This design was run with a modified .lib file in place of the original IHP SG13G2 PDK's. Gate delays, capacitances and power were changed (see the excerpt below), so these are not the results of the original IHP SG13G2. The PDK's .lef, .gds and wire RC files are unchanged.

**src/rtl/hazard_ctrl.sv**
```systemverilog
`default_nettype none
// +--------------------------------------------------------------------------+
// | Module      : hazard_ctrl                                                |
// | Description : Central pipeline sequencer for the 5-stage core. Drives    |
// |               stall/flush controls for pc and the four pipeline          |
// |               registers from load-use detection, taken-branch redirect   |
// |               and data-memory wait. Tracks stalled cycles in a           |
// |               saturating counter and flags memory timeouts.              |
// | Revision    : 1.0 - initial release                                      |
// +--------------------------------------------------------------------------+
module hazard_ctrl #(
   parameter int REDIRECT_BUBBLES = 2,   // cycles if_id_flush is held after a taken branch (>=1)
   parameter int MEM_TIMEOUT      = 64,  // consecutive MEM_WAIT cycles before mem_err sets
   parameter int CNT_W            = 16   // width of stall_cnt
) (
   input  logic             clk,
   input  logic             rst,
   input  logic [4:0]       id_rs1,
   input  logic [4:0]       id_rs2,
   input  logic             id_use_rs1,
   input  logic             id_use_rs2,
   input  logic             ex_valid,
   input  logic             ex_mem_read,
   input  logic [4:0]       ex_rd,
   input  logic             ex_branch_taken,
   input  logic             mem_req,
   input  logic             mem_ready,
   output logic             pc_stall,
   output logic             if_id_stall,
   output logic             if_id_flush,
   output logic             id_ex_stall,
   output logic             id_ex_flush,
   output logic             ex_mem_stall,
   output logic             mem_wb_flush,
   output logic [1:0]       hz_state,
   output logic [CNT_W-1:0] stall_cnt,
   output logic             mem_err
);

   // Redirect counter only has to hold REDIRECT_BUBBLES-1; keep at least 1 bit.
   localparam int RCNT_W = (REDIRECT_BUBBLES > 2) ? $clog2(REDIRECT_BUBBLES) : 1;
   // Wait counter saturates at MEM_TIMEOUT, so it must be able to represent it.
   localparam int WCNT_W = (MEM_TIMEOUT > 1) ? $clog2(MEM_TIMEOUT + 1) : 1;

   localparam logic [RCNT_W-1:0] C_RCNT_LOAD = RCNT_W'(REDIRECT_BUBBLES - 1);
   localparam logic [RCNT_W-1:0] C_RCNT_ONE  = RCNT_W'(1);
   localparam logic [WCNT_W-1:0] C_WCNT_MAX  = WCNT_W'(MEM_TIMEOUT);

   typedef enum logic [1:0] {
      ST_RUN      = 2'd0,
      ST_MEM_WAIT = 2'd1,
      ST_REDIRECT = 2'd2
   } state_t;

   // Registered state
   state_t              r_state;
   logic                r_ret_redirect;   // MEM_WAIT returns to REDIRECT when set
   logic [RCNT_W-1:0]   r_redir_cnt;
   logic [WCNT_W-1:0]   r_wait_cnt;
   logic [CNT_W-1:0]    r_stall_cnt;
   logic                r_mem_err;

   // Next-state values
   state_t              w_state_n;
   logic                w_ret_redirect_n;
   logic [RCNT_W-1:0]   w_redir_cnt_n;
   logic [WCNT_W-1:0]   w_wait_cnt_n;
   logic                w_err_set;

   // Hazard conditions
   logic                w_mem_hold;
   logic                w_load_use;
   logic                w_rs1_hit;
   logic                w_rs2_hit;
   logic [WCNT_W-1:0]   w_wait_inc;

   // Memory hold covers both a fresh miss and an already-waiting access.
   assign w_mem_hold = (r_state == ST_MEM_WAIT) | (mem_req & ~mem_ready);

   assign w_rs1_hit  = id_use_rs1 & (id_rs1 == ex_rd);
   assign w_rs2_hit  = id_use_rs2 & (id_rs2 == ex_rd);
   // x0 is never a real producer, so a load into it cannot create a hazard.
   assign w_load_use = ex_valid & ex_mem_read & (ex_rd != 5'd0) & (w_rs1_hit | w_rs2_hit);

   // Saturating increment so a very long wait cannot wrap past the threshold.
   assign w_wait_inc = (r_wait_cnt == C_WCNT_MAX) ? r_wait_cnt : (r_wait_cnt + 1'b1);

   // Next-state and control outputs, resolved in priority order.
   always_comb begin
      w_state_n        = r_state;
      w_ret_redirect_n = r_ret_redirect;
      w_redir_cnt_n    = r_redir_cnt;
      w_wait_cnt_n     = r_wait_cnt;
      w_err_set        = 1'b0;
      pc_stall         = 1'b0;
      if_id_stall      = 1'b0;
      if_id_flush      = 1'b0;
      id_ex_stall      = 1'b0;
      id_ex_flush      = 1'b0;
      ex_mem_stall     = 1'b0;
      mem_wb_flush     = 1'b0;

      if (rst) begin
         // All controls idle; state is cleared by the register block.
      end else if (w_mem_hold) begin
         // Freeze everything up to EX/MEM and bubble MEM/WB. Branch and
         // load-use are ignored here: EX is frozen so they come back later.
         pc_stall     = 1'b1;
         if_id_stall  = 1'b1;
         id_ex_stall  = 1'b1;
         ex_mem_stall = 1'b1;
         mem_wb_flush = 1'b1;
         case (r_state)
            ST_MEM_WAIT: begin
               if (mem_ready) begin
                  w_state_n    = r_ret_redirect ? ST_REDIRECT : ST_RUN;
                  w_wait_cnt_n = '0;
               end else begin
                  w_wait_cnt_n = w_wait_inc;
                  if (w_wait_inc == C_WCNT_MAX) begin
                     w_err_set = 1'b1;
                  end
               end
            end
            ST_REDIRECT: begin
               // Redirect count stays frozen while the memory wait runs.
               w_state_n        = ST_MEM_WAIT;
               w_ret_redirect_n = 1'b1;
               w_wait_cnt_n     = '0;
            end
            default: begin
               w_state_n        = ST_MEM_WAIT;
               w_ret_redirect_n = 1'b0;
               w_wait_cnt_n     = '0;
            end
         endcase
      end else if (ex_branch_taken) begin
         // First redirect cycle kills both the fetched and decoded instructions.
         if_id_flush = 1'b1;
         id_ex_flush = 1'b1;
         if (REDIRECT_BUBBLES > 1) begin
            w_state_n     = ST_REDIRECT;
            w_redir_cnt_n = C_RCNT_LOAD;
         end else begin
            w_state_n     = ST_RUN;
            w_redir_cnt_n = '0;
         end
      end else if (r_state == ST_REDIRECT) begin
         // Remaining redirect bubbles only kill the fetch slot.
         if_id_flush = 1'b1;
         if (r_redir_cnt <= C_RCNT_ONE) begin
            w_state_n     = ST_RUN;
            w_redir_cnt_n = '0;
         end else begin
            w_redir_cnt_n = r_redir_cnt - 1'b1;
         end
      end else if ((r_state == ST_RUN) && w_load_use) begin
         // One-cycle bubble: hold fetch/decode, inject a nop into EX.
         pc_stall    = 1'b1;
         if_id_stall = 1'b1;
         id_ex_flush = 1'b1;
      end else if (r_state != ST_RUN) begin
         // Unused encoding: recover to RUN.
         w_state_n = ST_RUN;
      end
   end

   // State register for the sequencer FSM and its counters.
   always_ff @(posedge clk) begin
      if (rst) begin
         r_state        <= ST_RUN;
         r_ret_redirect <= 1'b0;
         r_redir_cnt    <= '0;
         r_wait_cnt     <= '0;
      end else begin
         r_state        <= w_state_n;
         r_ret_redirect <= w_ret_redirect_n;
         r_redir_cnt    <= w_redir_cnt_n;
         r_wait_cnt     <= w_wait_cnt_n;
      end
   end

   // Saturating count of cycles in which the PC was held.
   always_ff @(posedge clk) begin
      if (rst) begin
         r_stall_cnt <= '0;
      end else if (pc_stall && (r_stall_cnt != {CNT_W{1'b1}})) begin
         r_stall_cnt <= r_stall_cnt + 1'b1;
      end
   end

   // Sticky memory-timeout flag, cleared only by reset.
   always_ff @(posedge clk) begin
      if (rst) begin
         r_mem_err <= 1'b0;
      end else if (w_err_set) begin
         r_mem_err <= 1'b1;
      end
   end

   assign hz_state  = r_state;
   assign stall_cnt = r_stall_cnt;
   assign mem_err   = r_mem_err;

endmodule
`default_nettype wire

```
**config.mk**
```make
export PLATFORM = ihp-sg13g2
export DESIGN_NAME = hazard_ctrl
export DESIGN_NICKNAME = d
export VERILOG_FILES = /design/src/rtl/hazard_ctrl.sv
export SDC_FILE = /design/constraint.sdc
export NUM_CORES = 1
export LEC_CHECK = 0
export BUFFER_PORTS_ARGS = -buffer_cell sg13g2_buf_4
export CAP_MARGIN = 20
export CORE_UTILIZATION = 49
export CTS_BUF_LIST = sg13g2_buf_4 sg13g2_buf_8
export DETAILED_ROUTE_END_ITERATION = 8
export LIB_FILES = /design/modified/sg13g2_stdcell_typ_1p20V_25C.lib
export MAX_ROUTING_LAYER = Metal4
export PLACE_DENSITY = 0.82
export REMOVE_ABC_BUFFERS = 1
export SETUP_SLACK_MARGIN = 0.4
export SKIP_LAST_GASP = 1
export SYNTH_ARGS = -nofsm -noshare
export SYNTH_HDL_FRONTEND = slang
export SYNTH_SLANG_ARGS = --single-unit
```
**constraint.sdc**
```tcl
create_clock -name clk -period 2.1 [get_ports clk]
set_input_delay 0.105 -clock clk [delete_from_list [all_inputs] [get_ports clk]]
set_output_delay 0.105 -clock clk [all_outputs]
set_load 0.02 [all_outputs]
```
**ihp-sg13g2_excerpts/config.mk**
```make
# Some lines of ihp-sg13g2/config.mk
# The design's config.mk overrides what is set with ?=.
export DONT_USE_CELLS += \
sg13g2_lgcp_1 \
sg13g2_sighold \
sg13g2_slgcp_1 \
sg13g2_dfrbp_2
export CORE_MARGIN ?= 17.5
export PLACE_DENSITY ?= 0.65
export MIN_ROUTING_LAYER    ?= Metal2
export MAX_ROUTING_LAYER    ?= Metal5
```
**ihp-sg13g2_excerpts/tech.lef**
```lef
# Some lines of ihp-sg13g2/lef/sg13g2_tech.lef
LAYER Metal1
  TYPE ROUTING ;
  DIRECTION HORIZONTAL ;
  PITCH 0.42 ;
  WIDTH 0.16 ;
END Metal1
LAYER Metal2
  TYPE ROUTING ;
  DIRECTION VERTICAL ;
  PITCH 0.48 ;
  WIDTH 0.20 ;
END Metal2
LAYER Metal3
  TYPE ROUTING ;
  DIRECTION HORIZONTAL ;
  PITCH 0.42 ;
  WIDTH 0.20 ;
END Metal3
LAYER Metal4
  TYPE ROUTING ;
  DIRECTION VERTICAL ;
  PITCH 0.48 ;
  WIDTH 0.20 ;
END Metal4
LAYER Metal5
  TYPE ROUTING ;
  DIRECTION HORIZONTAL ;
  PITCH 0.42 ;
  WIDTH 0.20 ;
END Metal5
# Some lines of ihp-sg13g2/lef/sg13g2_stdcell.lef
SITE CoreSite
  CLASS CORE ;
  SIZE 0.48 BY 3.78 ;
END CoreSite
```
**ihp-sg13g2_excerpts/setRC.tcl**
```tcl
# Some lines of ihp-sg13g2/setRC.tcl
# Resistance in kohm and capacitance in pF, per um of wire. Final timing uses extracted values instead.
set_layer_rc -layer Metal2 -resistance 2.53519E-03 -capacitance 1.69121E-04
set_layer_rc -layer Metal3 -resistance 1.54329E-03 -capacitance 1.82832E-04
set_layer_rc -layer Metal4 -resistance 6.31424E-04 -capacitance 1.66454E-04
set_layer_rc -layer Metal5 -resistance 6.84051E-04 -capacitance 8.57431E-05
set_wire_rc -signal -resistance 2.07259E-03 -capacitance 1.73072E-04
set_wire_rc -clock -resistance 2.48603E-03 -capacitance 1.44812E-04
```
**ihp-sg13g2_excerpts/modified/cells.lib**
```liberty
/* Modified .lib (not the original IHP SG13G2 values) */
/* Excerpt of the modified library that the flow read. It holds, for a selection of cell families,
   the type with the most total area after synthesis of run 1. It also covers part of the worst
   setup path after layout of run 1. Delay tables are given for some arcs of that path, cut to the
   rows and columns near its slews and loads. The other tables are samples, cut to their first index
   points. Everything else is left out. */
/* /design/modified/sg13g2_stdcell_typ_1p20V_25C.lib (modified) */
library (sg13g2_stdcell_typ_1p20V_25C) {
  delay_model : table_lookup;
  capacitive_load_unit (1,pf);
  leakage_power_unit : "1pW";
  time_unit : "1ns";
  voltage_unit : "1V";
  nom_voltage : 1.2;
  power_lut_template (POWER_7x7ds1) {
    variable_1 : input_transition_time;
    variable_2 : total_output_net_capacitance;
  }
  lu_table_template (TIMING_DELAY_7x7ds1) {
    variable_1 : input_net_transition;
    variable_2 : total_output_net_capacitance;
  }
  power_lut_template (passive_POWER_7x1ds1) {
    variable_1 : input_transition_time;
  }
  cell (sg13g2_a21oi_1) {
    area : 9.072;
    cell_leakage_power : 100.74;
    pin (Y) {
      direction : "output";
      function : "!((A1*A2)+B1)";
      timing () {
        related_pin : "A1";
        timing_sense : negative_unate;
        timing_type : combinational;
        cell_rise (TIMING_DELAY_7x7ds1) {
          index_1 ("0.0186, 0.0966");
          index_2 ("0.001, 0.0234, 0.039");
          values ( \
            "0.0286152, 0.109009, 0.163929", \
            "0.0443152, 0.128809, 0.183988" \
          );
        }
      }
    }
    pin (A1) {
      direction : "input";
      capacitance : 0.00298378;
    }
    pin (A2) {
      direction : "input";
      capacitance : 0.003019;
    }
    pin (B1) {
      direction : "input";
      capacitance : 0.00284951;
    }
  }
  cell (sg13g2_and2_1) {
    area : 9.072;
    cell_leakage_power : 64.6767;
    pin (X) {
      direction : "output";
      function : "(A*B)";
      timing () {
        related_pin : "A";
        timing_sense : positive_unate;
        timing_type : combinational;
        cell_rise (TIMING_DELAY_7x7ds1) {
          index_1 ("0.0186, 0.0966");
          index_2 ("0.001, 0.0234");
          values ( \
            "0.0643086, 0.13103", \
            "0.0955326, 0.163198" \
          );
        }
      }
    }
    pin (A) {
      direction : "input";
      capacitance : 0.00266969;
    }
    pin (B) {
      direction : "input";
      capacitance : 0.00266293;
    }
  }
  cell (sg13g2_buf_1) {
    area : 7.2576;
    cell_leakage_power : 77.2219;
    pin (X) {
      direction : "output";
      function : "A";
    }
    pin (A) {
      direction : "input";
      capacitance : 0.00217285;
    }
  }
  cell (sg13g2_buf_4) {
    area : 14.5152;
    pin (X) {
      direction : "output";
      function : "A";
      timing () {
        related_pin : "A";
        timing_sense : positive_unate;
        timing_type : combinational;
        cell_rise (TIMING_DELAY_7x7ds1) {
          index_1 ("0.0186, 0.0966");
          index_2 ("0.001, 0.0936");
          values ( \
            "0.0510211, 0.10546", \
            "0.0810446, 0.136335" \
          );
        }
      }
    }
    pin (A) {
      direction : "input";
      capacitance : 0.00355406;
    }
  }
  cell (sg13g2_dfrbpq_1) {
    area : 48.9888;
    cell_leakage_power : 275.679;
    pin (Q) {
      direction : "output";
      function : "IQ";
      timing () {
        related_pin : "CLK";
        timing_sense : non_unate;
        timing_type : rising_edge;
        cell_fall (TIMING_DELAY_7x7ds1) {
          index_1 ("0.0186, 0.0966, 0.174");
          index_2 ("0.001, 0.0234, 0.039");
          values ( \
            "0.132685, 0.179841, 0.209609", \
            "0.165029, 0.212294, 0.242179", \
            "0.186772, 0.234012, 0.263864" \
          );
        }
      }
    }
    pin (CLK) {
      direction : "input";
      capacitance : 0.00243732;
      internal_power () {
        rise_power (passive_POWER_7x1ds1) {
          index_1 ("0.0186, 0.0966");
          values ( \
            "0.00872697, 0.0084218" \
          );
        }
      }
    }
    pin (D) {
      direction : "input";
      capacitance : 0.00124927;
    }
    pin (RESET_B) {
      direction : "input";
      capacitance : 0.00447626;
    }
    ff (IQ,IQN) {
      clear : "RESET_B'";
      clocked_on : "CLK";
      next_state : "D";
    }
  }
  cell (sg13g2_inv_1) {
    area : 5.4432;
    cell_leakage_power : 59.223;
    pin (Y) {
      direction : "output";
      function : "!(A)";
      timing () {
        related_pin : "A";
        timing_sense : negative_unate;
        timing_type : combinational;
        cell_rise (TIMING_DELAY_7x7ds1) {
          index_1 ("0.0186, 0.0966, 0.174");
          index_2 ("0.001, 0.0234");
          values ( \
            "0.0172743, 0.0713134", \
            "0.0334601, 0.106998", \
            "0.0415458, 0.135265" \
          );
        }
      }
    }
    pin (A) {
      direction : "input";
      capacitance : 0.00321154;
    }
  }
  cell (sg13g2_mux2_1) {
    area : 18.144;
    cell_leakage_power : 229.095;
    pin (X) {
      direction : "output";
      function : "(!S*A0)+(S*A1)";
      timing () {
        related_pin : "A0";
        timing_sense : positive_unate;
        timing_type : combinational;
        cell_rise (TIMING_DELAY_7x7ds1) {
          index_1 ("0.0186, 0.0966");
          index_2 ("0.001, 0.0234");
          values ( \
            "0.0575442, 0.108982", \
            "0.0834113, 0.135091" \
          );
        }
      }
      internal_power () {
        related_pin : "S";
        rise_power (POWER_7x7ds1) {
          index_1 ("0.0186, 0.0966");
          index_2 ("0.001, 0.0234");
          values ( \
            "0.00635374, 0.00662016", \
            "0.0062898, 0.00654271" \
          );
        }
      }
    }
    pin (A0) {
      direction : "input";
      capacitance : 0.00294738;
    }
    pin (A1) {
      direction : "input";
      capacitance : 0.00305769;
    }
    pin (S) {
      direction : "input";
      capacitance : 0.00535333;
    }
  }
  cell (sg13g2_nand3_1) {
    area : 9.072;
    cell_leakage_power : 84.5693;
    pin (Y) {
      direction : "output";
      function : "!(A*B*C)";
    }
    pin (A) {
      direction : "input";
      capacitance : 0.00293737;
    }
    pin (B) {
      direction : "input";
      capacitance : 0.00306968;
    }
    pin (C) {
      direction : "input";
      capacitance : 0.00303875;
    }
  }
  cell (sg13g2_nand3b_1) {
    area : 12.7008;
    pin (Y) {
      direction : "output";
      function : "!(!A_N*B*C)";
      timing () {
        related_pin : "C";
        timing_sense : negative_unate;
        timing_type : combinational;
        cell_fall (TIMING_DELAY_7x7ds1) {
          index_1 ("0.174, 0.3294");
          index_2 ("0.001, 0.0234");
          values ( \
            "0.0570808, 0.141696", \
            "0.0701411, 0.16681" \
          );
        }
      }
    }
    pin (A_N) {
      direction : "input";
      capacitance : 0.00226701;
    }
    pin (B) {
      direction : "input";
      capacitance : 0.00303255;
    }
    pin (C) {
      direction : "input";
      capacitance : 0.00304964;
    }
  }
  cell (sg13g2_nor2_1) {
    area : 7.2576;
    cell_leakage_power : 49.7541;
    pin (Y) {
      direction : "output";
      function : "!(A+B)";
      internal_power () {
        related_pin : "B";
        rise_power (POWER_7x7ds1) {
          index_1 ("0.0186, 0.0966");
          index_2 ("0.001, 0.0234");
          values ( \
            "0.00105204, 0.00124882", \
            "0.00101276, 0.00112952" \
          );
        }
      }
    }
    pin (A) {
      direction : "input";
      capacitance : 0.00288865;
    }
    pin (B) {
      direction : "input";
      capacitance : 0.00277311;
    }
  }
  cell (sg13g2_nor3_1) {
    area : 9.072;
    pin (Y) {
      direction : "output";
      function : "!(A+B+C)";
      timing () {
        related_pin : "A";
        timing_sense : negative_unate;
        timing_type : combinational;
        cell_rise (TIMING_DELAY_7x7ds1) {
          index_1 ("0.0186, 0.0966");
          index_2 ("0.001, 0.0234, 0.039");
          values ( \
            "0.0759989, 0.272846, 0.408021", \
            "0.101317, 0.299954, 0.435552" \
          );
        }
      }
    }
    pin (A) {
      direction : "input";
      capacitance : 0.00286043;
    }
    pin (B) {
      direction : "input";
      capacitance : 0.00287115;
    }
    pin (C) {
      direction : "input";
      capacitance : 0.00275382;
    }
  }
  cell (sg13g2_o21ai_1) {
    area : 9.072;
    cell_leakage_power : 116.509;
    pin (Y) {
      direction : "output";
      function : "!((A1+A2)*B1)";
      timing () {
        related_pin : "A2";
        timing_sense : negative_unate;
        timing_type : combinational;
        cell_rise (TIMING_DELAY_7x7ds1) {
          index_1 ("0.0186, 0.0966");
          index_2 ("0.001, 0.0234");
          values ( \
            "0.0426932, 0.157946", \
            "0.0641651, 0.183954" \
          );
        }
      }
    }
    pin (A1) {
      direction : "input";
      capacitance : 0.0043493;
    }
    pin (A2) {
      direction : "input";
      capacitance : 0.00430937;
    }
    pin (B1) {
      direction : "input";
      capacitance : 0.00414042;
    }
  }
  cell (sg13g2_or3_2) {
    area : 14.5152;
    cell_leakage_power : 76.6732;
    pin (X) {
      direction : "output";
      function : "(A+B+C)";
      timing () {
        related_pin : "A";
        timing_sense : positive_unate;
        timing_type : combinational;
        cell_rise (TIMING_DELAY_7x7ds1) {
          index_1 ("0.0186, 0.0966");
          index_2 ("0.001, 0.0468");
          values ( \
            "0.073724, 0.146645", \
            "0.117063, 0.190683" \
          );
        }
      }
    }
    pin (A) {
      direction : "input";
      capacitance : 0.0026374;
    }
    pin (B) {
      direction : "input";
      capacitance : 0.00257197;
    }
    pin (C) {
      direction : "input";
      capacitance : 0.00244464;
    }
  }
  cell (sg13g2_tiehi) {
    area : 7.2576;
    cell_leakage_power : 45.2916;
    pin (L_HI) {
      direction : "output";
      function : "1";
    }
  }
  cell (sg13g2_xor2_1) {
    area : 14.5152;
    cell_leakage_power : 146.005;
    pin (X) {
      direction : "output";
      function : "(A^B)";
      timing () {
        related_pin : "A";
        timing_sense : non_unate;
        timing_type : combinational;
        cell_rise (TIMING_DELAY_7x7ds1) {
          index_1 ("0.0186, 0.0966");
          index_2 ("0.001, 0.0234, 0.039");
          values ( \
            "0.0434574, 0.141094, 0.207964", \
            "0.0646313, 0.165588, 0.232676" \
          );
        }
      }
    }
    pin (A) {
      direction : "input";
      capacitance : 0.00660706;
    }
    pin (B) {
      direction : "input";
      capacitance : 0.00590595;
    }
  }
}
```
# results with the modified .lib
# Word-level counts from Yosys, hierarchy flattened

Index checks and enable logic that the tools add are counted.

Equal/unequal tests: 9
Bitwise gates (word level): 10
Add/sub/neg operators: 2
Multiplexer cells: 31
Reduce and logical (&&, ||, !) cells: 8

Operators with widths:

| operator                | count |
|---|---|
| $mux W7                 | 3 |
| $mux W1                 | 19 |
| $add A16 B1 Y16 const B | 1 |
| $mux W2                 | 8 |
| $ne A16 B16 Y1 const B  | 1 |
| $eq A7 B7 Y1 const B    | 2 |
| $eq A5 B5 Y1            | 2 |
| $add A7 B1 Y7 const B   | 1 |
| $and A1 B1 Y1           | 6 |
| $reduce_bool A5 Y1      | 1 |
| $ne A4 B4 Y1 const B    | 1 |
| $reduce_bool A4 Y1      | 1 |
| $ne A3 B3 Y1 const B    | 1 |
| $reduce_and A3 Y1       | 1 |
| $eq A2 B1 Y1 const B    | 1 |
| $eq A2 B2 Y1 const B    | 1 |
| $logic_and A1 B1 Y1     | 2 |
| $logic_not A2 Y1        | 1 |
| $not A1 Y1              | 2 |
| $or A1 B1 Y1            | 2 |
| $pmux W1 S2             | 1 |
| $reduce_and A2 Y1       | 1 |
| $reduce_bool A2 Y1      | 1 |

Word-level logic and storage cells: 65
Register bits after elaboration: 27

# Logic depth before layout (Yosys ltp)

Gate-level depths: netlist of run 1.

Depth in word-level cells: 11
Depth in mapped cells: 8
Gate-level depth less buffers: 6

# Worst setup path before layout of run 1

No wires, ideal clock.

Kind: reg2out
Start point: register r_state[0] (netlist: hz_state[0])
End point: output port pc_stall
Setup slack: 0.982 ns
Cell stages (with the launch flop): 8
Required time: 1.995 ns
Arrival time: 1.013 ns
Cell sequence: dfrbpq_1 -> nor2b_2 -> nor2_1 -> o21ai_1 -> buf_1 -> buf_2 -> nor2b_1 -> buf_1

Longest elaborated chain between the ends: 7
Elaborated cells on any way between the ends: 10

Ends and longest elaborated chain:

| element                  | line | source |
|---|---|---|
| start: declaration       | 56   | `state_t r_state;` |
| start signal: assignment | 176  | `r_state <= w_state_n;` |
| $logic_not A2 Y1         | 157  | `end else if ((r_state == ST_RUN) && w_load_use) begin` |
| $logic_and A1 B1 Y1      | 157  |  |
| $mux W1 (3 in a row)     | --   |  |
| $mux W1 * (2 in a row)   | --   |  |
| end: declaration         | 28   | `output logic pc_stall,` |

Every way passes the cells marked *; elsewhere a longest branch is shown, timed or not.

# Worst setup path in the final report of run 1

Start point: register r_state[1] (netlist: hz_state[1])
End point: output port if_id_stall

Longest elaborated chain between the ends: 7
Elaborated cells on any way between the ends: 10

Ends and longest elaborated chain:

| element             | line | source |
|---|---|---|
| $logic_not A2 Y1    | 157  |  |
| $logic_and A1 B1 Y1 | 157  |  |
| $mux W1             | 157  |  |
| $mux W1             | 148  | `end else if (r_state == ST_REDIRECT) begin` |
| $mux W1             | 137  | `end else if (ex_branch_taken) begin` |
| $mux W1 *           | 105  | `end else if (w_mem_hold) begin` |
| $mux W1 *           | 103  | `if (rst) begin` |
| end: declaration    | 29   | `output logic if_id_stall,` |

Marks and branches as above.

# Cells and area after synthesis of run 1, for the excerpt's cell types

Instances and area:

| cell             | count | area of all instances (um^2) |
|---|---|---|
| dfrbpq_1         | 27    | 1322.7 |
| nor2_1           | 25    | 181.4 |
| mux2_1           | 8     | 145.2 |
| xor2_1           | 10    | 145.2 |
| nand3_1          | 13    | 117.9 |
| o21ai_1          | 12    | 108.9 |
| a21oi_1          | 11    | 99.8 |
| inv_1            | 11    | 59.9 |
| buf_1            | 8     | 58.1 |
| nand3b_1         | 4     | 50.8 |
| nor3_1           | 5     | 45.4 |
| and2_1           | 4     | 36.3 |
| or3_2            | 1     | 14.5 |
| tiehi            | 1     | 7.3 |
| other types (16) | 58    | 622.2 |
| total            | 198   | 3015.4 |

# Slew, load and delay along the final worst setup path of run 1

Extracted parasitics: loads include the wires, and delays are computed at the effective capacitance, not at the whole load.

Kind: reg2out
Launch clock arrival: 0.1332 ns

Arc by arc:

| cell     | timing arc | edges        | input wire delay (ns) | slew at the input (ns) | load capacitance (pF) | cell delay (ns) | arrival at the output (ns) |
|---|---|---|---|---|---|---|---|
| dfrbpq_1 | CLK -> Q   | rise -> fall | 0.0000                | 0.0342                 | 0.0179                | 0.1747          | 0.3079 |
| nor3_1   | A -> Y     | fall -> rise | 0.0002                | 0.0541                 | 0.0159                | 0.2188          | 0.5269 |
| nand3b_1 | C -> Y     | rise -> fall | 0.0003                | 0.2257                 | 0.0063                | 0.0822          | 0.6094 |
| o21ai_1  | A2 -> Y    | fall -> rise | 0.0001                | 0.0511                 | 0.0232                | 0.1677          | 0.7772 |
| buf_1    | A -> X     | rise -> rise | 0.0004                | 0.1859                 | 0.0247                | 0.1272          | 0.9048 |
| nor2b_1  | B_N -> Y   | rise -> rise | 0.0004                | 0.0776                 | 0.0086                | 0.1401          | 1.0453 |
| buf_4    | A -> X     | rise -> rise | 0.0000                | 0.0922                 | 0.0232                | 0.0925          | 1.1378 |

Arrival time: 1.1382 ns
Required time: 1.9950 ns
Setup slack: 0.8568 ns

# results with the modified .lib
==> impl_metrics.py, run 1 <==
metrics = {
    "run_status": {
        "run_status": "finished clean",
    },
    "yosys": {
        "ys_ff_latch": 27,
        "synthesis.instances": 198,
        "yosys_top_cell_area_share_pct": 43.9,
        "post_synth.cell_area_avg_sq_um": 15.2,
        "netlist-cell-type-count": 30,
        "yosys-top-cells-area": "dfrbpq_1, nor2_1, mux2_1, xor2_1, nand3_1",
        "synthDominantAreaCellType": "dfrbpq_1",
        "synth_sequential_area_ratio_pct": 43.9,
        "post_synth_instance_area_sq_um": 3020,
        "yosysWarningCount": 1,
    },
    "pwr": {
        "p_comb_share_pct": 10.9,
        "p_sw_mw": 0.156,
        "p_clk_share_pct": 19.9,
        "leakage_dissipation_nw": 105,
        "max-vdd-ir-drop_mv": 1.52,
        "power-per-cell-area_nw_per_um2": 203,
        "power.share.sequential_pct": 69.2,
        "p_total_mw": 0.808,
        "p_int_mw": 0.652,
        "netSwitchingFraction_pct": 19.3,
    },
    "critical_path": {
        "critPathKind": "register to output pin",
        "timing.critical_path.slowest_stage_cell": "nor3_1",
        "path_max_fanout": 6,
        "timing.critical_path.slowest_cell_delay_ns": 0.22,
        "worst_setup_path_start_kind": "register",
        "critical_path_arrival_ns": 1.14,
        "crit_chain": "nor3_1 -> nand3b_1 -> o21ai_1 -> buf_1 -> nor2b_1 -> buf_4",
        "end_kind": "output pin",
        "cp_required_ns": 2.00,
    },
    "finish": {
        "nNetsFinal": 303,
        "drive_above_1_share_pct": 20.9,
        "multi_input_comb_area_sq_um": 1560,
        "postLayoutCoreUtil_pct": 67.8,
        "area.growth.synth_to_final_pct": 32.1,
        "seqCellArea_sq_um": 1320,
        "fin_cells": 278,
        "n_antenna_cell": 0,
        "fin_area_sq_um": 3980,
        "final.fill_count": 299,
    },
    "place": {
        "place_inst": 272,
        "dp_hpwl_mm": 4.74,
        "numPortBuffers": 49,
        "final_wtd_congestion": 0.606,
        "pre_cts_slack_ns": 0.951,
        "placement.cell_area_sq_um": 3910,
    },
    "timing": {
        "number_of_max_fanout_violations_in_the_final_report": 0,
        "final.min_clock_period_ns": 1.24,
        "achievable-frequency_mhz": 804,
        "finalSetupViolations": 0,
        "final.period_utilization_pct": 59.2,
        "fin_ws_ns": 0.857,
        "rsz0062_at_grt": "no",
        "tns_ns": 0,
        "worstMarginPinSlew_ns": 0.287,
        "slew_violations": 0,
        "finalHoldViolations": 0,
        "max-slew-margin-rel_pct": 88.6,
        "finalClockSkew_ns": 0.00344,
        "hold_slack_ns": 0.0850,
    },
    "clocking": {
        "cts_tree": "done",
        "clk_latency_ns": 0.13,
        "clkSlewWorstSetupHoldPaths_ns": 0.03,
        "clkSinkCount": 27,
        "ctsRootBufferMaster": "buf_4",
        "number_of_cts_inserted_buffers": 5,
        "level_count_of_the_clock_h_tree": 2,
        "postCtsResizedCells": 0,
        "hold_buf_count_cts": 0,
        "number_of_buffers_inserted_by_post_cts_setup_repair": 0,
        "clock_path_buffers": 2,
    },
    "routing": {
        "via_count": 1508,
        "viasPerCell": 5.42,
        "route.layer.metal2.wl_mm": 3.28,
        "wl_mm": 5.76,
        "detail_route.first_pass.iterations": 4,
        "antenna_left": 0,
        "metal4WireLength_microns": 111,
        "metal3_wirelength_mm": 2.36,
        "remaining_drc_errors": 0,
        "drt_iter0_markers": 83,
        "detail_route.wl_per_cell_microns": 20.7,
    },
    "floorplanning": {
        "starting_density_of_the_core_pct": 51.3,
        "pin_count": 50,
        "floorplan.core_area_sq_um": 5880,
        "die_height_microns": 113,
        "chipWidth_microns": 113,
        "nWellTaps": 0,
        "placementRows": 20,
        "floorplan.die_area_sq_um": 12900,
    },
    "hold_path": {
        "hold_path.class": "input pin to register",
    },
    "global_routing": {
        "track_usage_pct": 9.11,
        "wire_length_of_the_first_global_routing_pass_mm": 9.55,
        "pin_count_of_the_biggest_net_entering_global_routing": 9,
        "overflow": 0,
        "initial_antenna_violation_count": 0,
        "grt_pass1_vias": 1569,
    },
    "flow_run": {
        "maxCapViolations": 0,
    },
}
-- path summary, 6_finish.rpt --
kind	from	end	slack (ns)	cells past startpoint
worst min-delay path	mem_ready	hz_state[0]	0.08	2
worst min register to register	mem_err	mem_err	0.23	2
worst max-delay path	hz_state[1]	if_id_stall	0.86	6
worst max register to register	stall_cnt[2]	stall_cnt[2]	0.96	6
-- power by group through the flow --
stage | clock network, mW | logic [mW] | registers (mW)
after floorplan | 0 | 0.0374 | 0.566
after CTS | 0.170 | 0.0877 | 0.559
final | 0.161 | 0.0880 | 0.559
after detailed placement | 0 | 0.0873 | 0.565
after global routing | 0.190 | 0.0987 | 0.559
after global placement | 0 | 0.0851 | 0.565
-- cells by family (layout without fill, tap and decap cells) --
kind of cell | after synthesis | in the layout | share of synthesized area, %
simple gates | 94 | 94 | 28.8
compound gates | 34 | 34 | 11.4
flops | 27 | 27 | 43.9
buf+inv | 20 | 74 | 4.21
xor+xnor | 14 | 14 | 6.74
mux | 8 | 8 | 4.81
other cells | 1 | 27 | 0.241
-- sequential cells by signal, indices dropped and copies added, names as in the netlist --
name,cells
stall_cnt,16
r_wait_cnt,7
hz_state,2
mem_err,1
r_ret_redirect,1
-- worst max-delay path: cells and delay by family, from the launching register on --
kind                   cells  cell delay (ns)
and+or+nand+nor            3             0.44
buffers and inverters      2             0.22
DFF                        1             0.17
AOI/OAI and AO/OA          1             0.17
-- synthesized netlist by cell type --
master	instances
buf_1	8
mux2_1	8
xnor2_1	4
a21o_1	6
and4_1	1
xor2_1	10
a221oi_1	1
nand2b_1	4
nor2b_2	1
nand4_1	7
inv_1	11
nor2b_1	12
nor3_1	5
a22oi_1	4
o21ai_1	12
or2_1	1
and2_1	4
and3_1	1
dfrbpq_1	27
buf_2	1
nand2_1	8
nor3_2	1
nor4_2	1
nand3b_1	4
nand3_1	13
nor4_1	5
nor2_1	25
or3_2	1
a21oi_1	11
tiehi	1
-- area by class of cell --
type / count / area share (%)
Clock buffer: 5 / 1.82
Sequential cell: 27 / 33.2
Timing Repair Buffer: 57 / 19.3
Multi-Input combinational cell: 150 / 39.1
Inverter: 11 / 1.50
Clock inverter: 1 / 0.137
Tie cell: 27 / 4.92
-- placed cells by master, fill, tap and decap left out, drive strengths merged --
master   n
tiehi   27
nor2    25
dfrbpq  27
inv     12
a22oi    4
nor2b   13
nor3     6
mux2     8
xor2    10
a221oi   1
a21o     6
nand2b   4
and4     1
o21ai   12
xnor2    4
or2      1
and2     4
buf     62
nand3   13
nand4    7
nor4     6
and3     1
a21oi   11
nand3b   4
nand2    8
or3      1
-- metal layers --
layer	GRT usage, %	vias up	share of wire (%)
Metal1	-	838	-
Metal2	17.7	650	57
Metal3	9.43	20	41
Metal4	0.151	0	1.9
Metal5	-	-	0
(Power assumes the default switching activity.)
==> run 2: changes to the inputs <==
ABC_AREA = 1   (was default)
clock period = 1.27 ns   (was 2.1 ns; I/O delays follow)
# results with the modified .lib
==> run 2 against run 1 <==
  * Register-to-register slack lost 0.79 ns
  * Utilization grew 7.3 points
  * Combinational power grew 80%
  * Clock-buffer cell count is the same
  * Setup slack lost 0.69 ns
  * Clock power grew 69%
  * Via count grew 26%
  * Flip-flop and latch count is the same
  * First-iteration DRC count shrank 1.2%
  * Sequential power grew 65%
  * Cell area grew 13%
  * Sequential share of layout area shrank 3.8 points
  * Critical endpoint is now stall_cnt[9]
  * Largest cell class unchanged
  * Largest power group unchanged
==> impl_metrics.py, run 2 <==
metrics = {
    "yosys": {
        "yosys_top_cell_area_share_pct": 42.1,
        "yosys.area_share.xor_xnor_pct": 4.62,
        "synthesis.instances": 240,
        "yosysMostFrequentCell": "nand2_1",
        "synth_simple_gate_area_share_pct": 30.7,
        "yosys-top-cells-area": "dfrbpq_1, nand2_1, a21oi_1, nand3_1, inv_1",
        "synthFlopType": "dfrbpq_1",
        "synthDominantAreaCellType": "dfrbpq_1",
        "netlist-cell-type-count": 22,
        "post_synth_mux_area_share_pct": 0,
        "yosysWarningCount": 1,
        "synth_sequential_area_ratio_pct": 42.1,
        "post_synth_instance_area_sq_um": 3140,
        "post_synth.cell_area_avg_sq_um": 13.1,
        "synth_comb_area_leader": "simple AND/OR/NAND/NOR gates",
        "synth.cells.most_frequent": "nand2_1, inv_1, dfrbpq_1",
        "ys_ff_latch": 27,
        "synth_compound_gate_area_share_pct": 11.7,
    },
    "timing": {
        "achievable-frequency_mhz": 906,
        "final.period_utilization_pct": 86.9,
        "finalHoldViolations": 0,
        "hold_slack_ns": 0.0376,
        "number_of_max_fanout_violations_in_the_final_report": 0,
        "worstMarginPinSlew_ns": 0.177,
        "finalSetupViolations": 0,
        "max-slew-margin-rel_pct": 92.9,
        "slew_violations": 0,
        "tns_ns": 0,
        "finalClockSkew_ns": 0.00601,
        "rsz0062_at_grt": "yes",
        "final.min_clock_period_ns": 1.10,
    },
    "critical_path": {
        "critical_path.top_delay_family": "buffers and inverters",
        "path_max_fanout": 2,
        "critical_path.most_common_cell": "buf_2",
        "end_kind": "register",
        "timing.critical_path.slowest_stage_cell": "dfrbpq_2",
        "reg_to_reg_slack_setup_ns": 0.17,
        "worst_setup_path_start_kind": "register",
        "critPathBufInv": 9,
        "timing.critical_path.slowest_cell_delay_ns": 0.16,
        "cp_required_ns": 1.31,
        "crit_chain": "nand3_1 -> inv_2 -> nand4_1 -> inv_2 -> nand4_1 -> buf_1 -> buf_2 -> buf_1 -> buf_2 -> buf_2 -> buf_1 -> buf_2 -> xnor2_1 -> nand3_1 -> a21oi_1",
        "critical_path_arrival_ns": 1.14,
        "critPathKind": "register to register",
    },
    "floorplanning": {
        "floorplan.die_area_sq_um": 13200,
        "starting_density_of_the_core_pct": 52.2,
        "floorplan.core_area_sq_um": 6020,
        "die_height_microns": 115,
        "placementRows": 20,
        "pin_count": 50,
        "chipWidth_microns": 115,
        "nWellTaps": 0,
    },
    "clocking": {
        "clock_path_buffers": 2,
        "clkSlewWorstSetupHoldPaths_ns": 0.04,
        "clkSinkCount": 27,
        "clk_latency_ns": 0.14,
        "number_of_cts_inserted_buffers": 5,
        "level_count_of_the_clock_h_tree": 2,
        "ctsRootBufferMaster": "buf_4",
        "cts_tree": "done",
    },
    "finish": {
        "fin_cells": 358,
        "final.fill_count": 274,
        "drive_above_1_share_pct": 29.1,
        "postLayoutCoreUtil_pct": 75.1,
        "mostFrequentLayoutCells": "buf_4, inv_1, nand2_1",
        "layout.cells.most_common": "buf_4",
        "largest_register_ffs": 16,
        "n_antenna_cell": 0,
        "nNetsFinal": 383,
        "area.growth.synth_to_final_pct": 43.8,
    },
    "global_routing": {
        "pin_count_of_the_biggest_net_entering_global_routing": 9,
        "overflow": 0,
        "track_usage_pct": 9.76,
        "initial_antenna_violation_count": 0,
        "grt_pass1_vias": 1787,
        "wire_length_of_the_first_global_routing_pass_mm": 10.4,
    },
    "run_status": {
        "run_status": "finished clean",
    },
    "flow_run": {
        "maxCapViolations": 0,
    },
    "routing": {
        "antenna_left": 0,
        "via_count": 1905,
        "viasPerCell": 5.32,
        "drt_iter0_markers": 82,
        "detail_route.wl_per_cell_microns": 19.9,
        "remaining_drc_errors": 0,
        "wl_mm": 7.13,
        "detail_route.first_pass.iterations": 4,
    },
    "pwr": {
        "leakage_dissipation_nw": 95.5,
        "p_total_mw": 1.35,
        "power-per-cell-area_nw_per_um2": 299,
        "max-vdd-ir-drop_mv": 2.62,
    },
    "place": {
        "dp_hpwl_mm": 4.87,
        "final_wtd_congestion": 0.598,
        "place_inst": 316,
        "numPortBuffers": 49,
    },
    "hold_path": {
        "hold_path.class": "input pin to register",
    },
}
-- run 2: timing repair --
| item | CTS | global route |
|---|---|---|
| endpoints found under the setup margin | 18 | 19 |
| hold buffers | 0 | 0 |
| setup buffers | 29 | 7 |
| resized for setup | 18 | 27 |
| pin swaps | 5 | 7 |
-- run 2: final cells by class --
| class | count | area [sq um] | share of cell area (%) |
|---|---|---|---|
| clock inverter | 1 | 5.44 | 0.120 |
| timing repair buffer | 94 | 1130 | 25.0 |
| clock buffer | 5 | 72.6 | 1.61 |
| inverter | 40 | 227 | 5.02 |
| multi-input combinational | 164 | 1560 | 34.6 |
| tie | 27 | 196 | 4.33 |
| sequential | 27 | 1330 | 29.4 |
-- run 2: path summary, 6_finish.rpt --
path,start,end,depth (start not counted)
min,rst,r_ret_redirect,2
max,stall_cnt[1],stall_cnt[9],15
max reg2reg,stall_cnt[1],stall_cnt[9],15
min reg2reg,r_wait_cnt[6],r_wait_cnt[6],2
-- run 2: logic make-up (layout without fill, tap and decap cells) --
group                     count (synthesis)  count (layout)
xor gates and xnor gates                 10              10
other                                     1              27
and+or+nand+nor                         115             115
buffers and inverters                    48             140
AOI/OAI and AO/OA                        39              39
DFF                                      27              27
-- run 2: where the power goes --
group | internal, mW | switching, mW | total [mW]
combinational | 0.0612 | 0.0971 | 0.158
clock | 0.101 | 0.171 | 0.272
sequential | 0.918 | 0.00391 | 0.922
-- run 2: layer usage --
metal	vias up	GRT usage [%]	part of all wire, %	wire, microns
Metal4	0	0.366	4.6	329
Metal5	-	-	0	0
Metal3	62	10.0	41	2920
Metal1	1002	-	-	-
Metal2	841	18.8	54	3880
-- run 2: per-stage QoR --
step,setup WS (ns),area [sq um]
6_report,0.166,4520
5_1_grt,0.109,4520
4_1_cts,0.323,4350
3_5_place_dp,0.171,4000
3_3_place_gp,0.229,4000
2_1_floorplan,-0.0568,3220
==> run 3: changes to the inputs <==
GPL_TIMING_DRIVEN = 0   (was default)
# results with the modified .lib
==> run 3 against run 2 <==
  * Cell count fell by 0.84%
  * Sequential share of layout area fell by 0.39 points
  * Largest cell class unchanged
  * Non-clock buffer count fell by 3
  * Combinational power rose by 3%
  * Via count rose by 3.9%
  * Power rose by 0.78%
  * Critical path type unchanged
  * Wire length rose by 16%
  * Register-to-register slack got worse by 0.02 ns
==> impl_metrics.py, run 3 (synthesized netlist as in run 2, its figures left out) <==
metrics = {
    "pwr": {
        "p_clk_share_pct": 20.5,
        "leakage_dissipation_nw": 96.0,
        "p_int_mw": 1.08,
        "netSwitchingFraction_pct": 20.9,
        "power.share.sequential_pct": 67.6,
        "p_comb_share_pct": 11.9,
        "p_total_mw": 1.36,
        "power-per-cell-area_nw_per_um2": 297,
        "max-vdd-ir-drop_mv": 3.90,
        "p_sw_mw": 0.285,
    },
    "timing": {
        "hold_slack_ns": 0.0200,
        "achievable-frequency_mhz": 887,
        "number_of_max_fanout_violations_in_the_final_report": 0,
        "worstMarginPinSlew_ns": 0.150,
        "final.min_clock_period_ns": 1.13,
        "finalClockSkew_ns": 0.00497,
        "final.period_utilization_pct": 88.8,
        "max-slew-margin-rel_pct": 94.0,
        "finalSetupViolations": 0,
        "finalHoldViolations": 0,
        "rsz0062_at_grt": "yes",
        "slew_violations": 0,
        "fin_ws_ns": 0.142,
    },
    "critical_path": {
        "worst_r2r_startpoint": "stall_cnt[2]",
        "path_depth": 18,
        "crit_chain": "nand3_1 -> inv_2 -> nand4_1 -> inv_2 -> nand4_1 -> buf_4 -> inv_4 -> nand4_1 -> buf_1 -> buf_1 -> buf_1 -> buf_1 -> buf_1 -> buf_2 -> nand2_2 -> nand2_2 -> nand3_1 -> a21oi_2",
        "cp_required_ns": 1.31,
        "critPathBufInv": 10,
        "timing.reg2reg.worst_path_depth": 18,
        "worst_setup_path_start_kind": "register",
        "critical_path_arrival_ns": 1.17,
        "timing.critical_path.slowest_stage_cell": "dfrbpq_2",
        "worst_setup_path_endpoint": "stall_cnt[12]",
        "end_kind": "register",
        "critical_path.top_delay_family": "buffers and inverters",
        "timing.critical_path.slowest_cell_delay_ns": 0.16,
        "critPathKind": "register to register",
        "reg_to_reg_slack_setup_ns": 0.14,
        "worstReg2RegEnd": "stall_cnt[12]",
        "path_max_fanout": 2,
        "critical_path.most_common_cell": "buf_1",
        "critPathLaunch": "stall_cnt[2]",
    },
    "floorplanning": {
        "starting_density_of_the_core_pct": 52.2,
        "die_height_microns": 115,
        "placementRows": 20,
        "nWellTaps": 0,
        "floorplan.core_area_sq_um": 6020,
        "pin_count": 50,
        "chipWidth_microns": 115,
        "floorplan.die_area_sq_um": 13200,
    },
    "global_routing": {
        "grt_pass1_vias": 1847,
        "wire_length_of_the_first_global_routing_pass_mm": 11.3,
        "track_usage_pct": 10.7,
        "overflow": 0,
        "initial_antenna_violation_count": 0,
        "pin_count_of_the_biggest_net_entering_global_routing": 9,
    },
    "place": {
        "final_wtd_congestion": 0.599,
        "pre_cts_slack_ns": 0.00873,
        "placement.cell_area_sq_um": 3980,
        "numPortBuffers": 49,
        "dp_hpwl_mm": 5.05,
    },
    "finish": {
        "multi_input_comb_area_sq_um": 1580,
        "layout.cells.most_common": "buf_4",
        "postLayoutCoreUtil_pct": 76.2,
        "final.fill_count": 248,
        "fin_area_sq_um": 4590,
        "mostFrequentLayoutCells": "buf_4, nand2_1, inv_1",
        "area.growth.synth_to_final_pct": 45.9,
        "nNetsFinal": 380,
        "seqCellArea_sq_um": 1330,
        "drive_above_1_share_pct": 31.3,
        "n_antenna_cell": 0,
        "largest_register_ffs": 16,
    },
    "routing": {
        "wl_mm": 8.25,
        "via_count": 1979,
        "antenna_left": 0,
        "detail_route.wl_per_cell_microns": 23.2,
        "remaining_drc_errors": 0,
        "detail_route.first_pass.iterations": 4,
        "drt_iter0_markers": 152,
        "viasPerCell": 5.57,
    },
    "flow_run": {
        "maxCapViolations": 0,
    },
    "hold_path": {
        "hold_path.class": "input pin to register",
        "hold_depth": 2,
    },
    "clocking": {
        "clkSlewWorstSetupHoldPaths_ns": 0.04,
        "ctsRootBufferMaster": "buf_4",
        "clkSinkCount": 27,
        "cts_tree": "done",
        "level_count_of_the_clock_h_tree": 2,
        "clk_latency_ns": 0.14,
        "clock_path_buffers": 2,
        "number_of_cts_inserted_buffers": 5,
    },
    "run_status": {
        "run_status": "finished clean",
    },
}
run 3: changes by cell type in the layout (fill, tap and decap cells not counted), sizes merged:
cell  previous run  this run
buf             99        96
run 3: how the worst min path moves through the flow:
stage,endpoint,start
6_report,stall_cnt[8],rst
5_1_grt,stall_cnt[8],rst
4_1_cts,stall_cnt[8],rst
3_5_place_dp,stall_cnt[9],rst
3_3_place_gp,hz_state[0],mem_req
2_1_floorplan,hz_state[0],rst
run 3: what timing repair did:
| item | 4_1_cts | 5_1_grt |
|---|---|---|
| endpoints found under the setup margin | 18 | 21 |
| setup buffers | 29 | 6 |
| hold buffers | 0 | 0 |
| resized for setup | 28 | 26 |
| pin swaps | 8 | 7 |
run 3: layout make-up:
type                            count  share of cell area, %
Timing Repair Buffer               91                   25.5
Clock inverter                      1                  0.119
Sequential cell                    27                   29.0
Clock buffer                        5                   1.58
Tie cell                           27                   4.27
Multi-Input combinational cell    164                   34.5
Inverter                           40                   5.06
run 3: through the flow:
stage / std cells / setup TNS [ns]
after detailed placement: 314 / 0
after global routing: 355 / 0
final: 355 / 0
after global placement: 307 / -0.647
after CTS: 349 / 0
after floorplan: 258 / -0.304
run 3: power groups by stage:
| stage | logic, mW | clock network (mW) | registers (mW) |
|---|---|---|---|
| after floorplan | 0.0667 | 0 | 0.934 |
| after global placement | 0.136 | 0 | 0.931 |
| after detailed placement | 0.142 | 0 | 0.931 |
| after CTS | 0.150 | 0.280 | 0.921 |
| after global routing | 0.178 | 0.316 | 0.921 |
| final | 0.162 | 0.279 | 0.921 |
run 3: per-layer routing:
layer,vias up,wire [microns],GRT usage (%)
Metal5,-,0,-
Metal1,998,-,-
Metal2,859,4360,21.1
Metal4,0,911,0.879
Metal3,122,2980,10.2
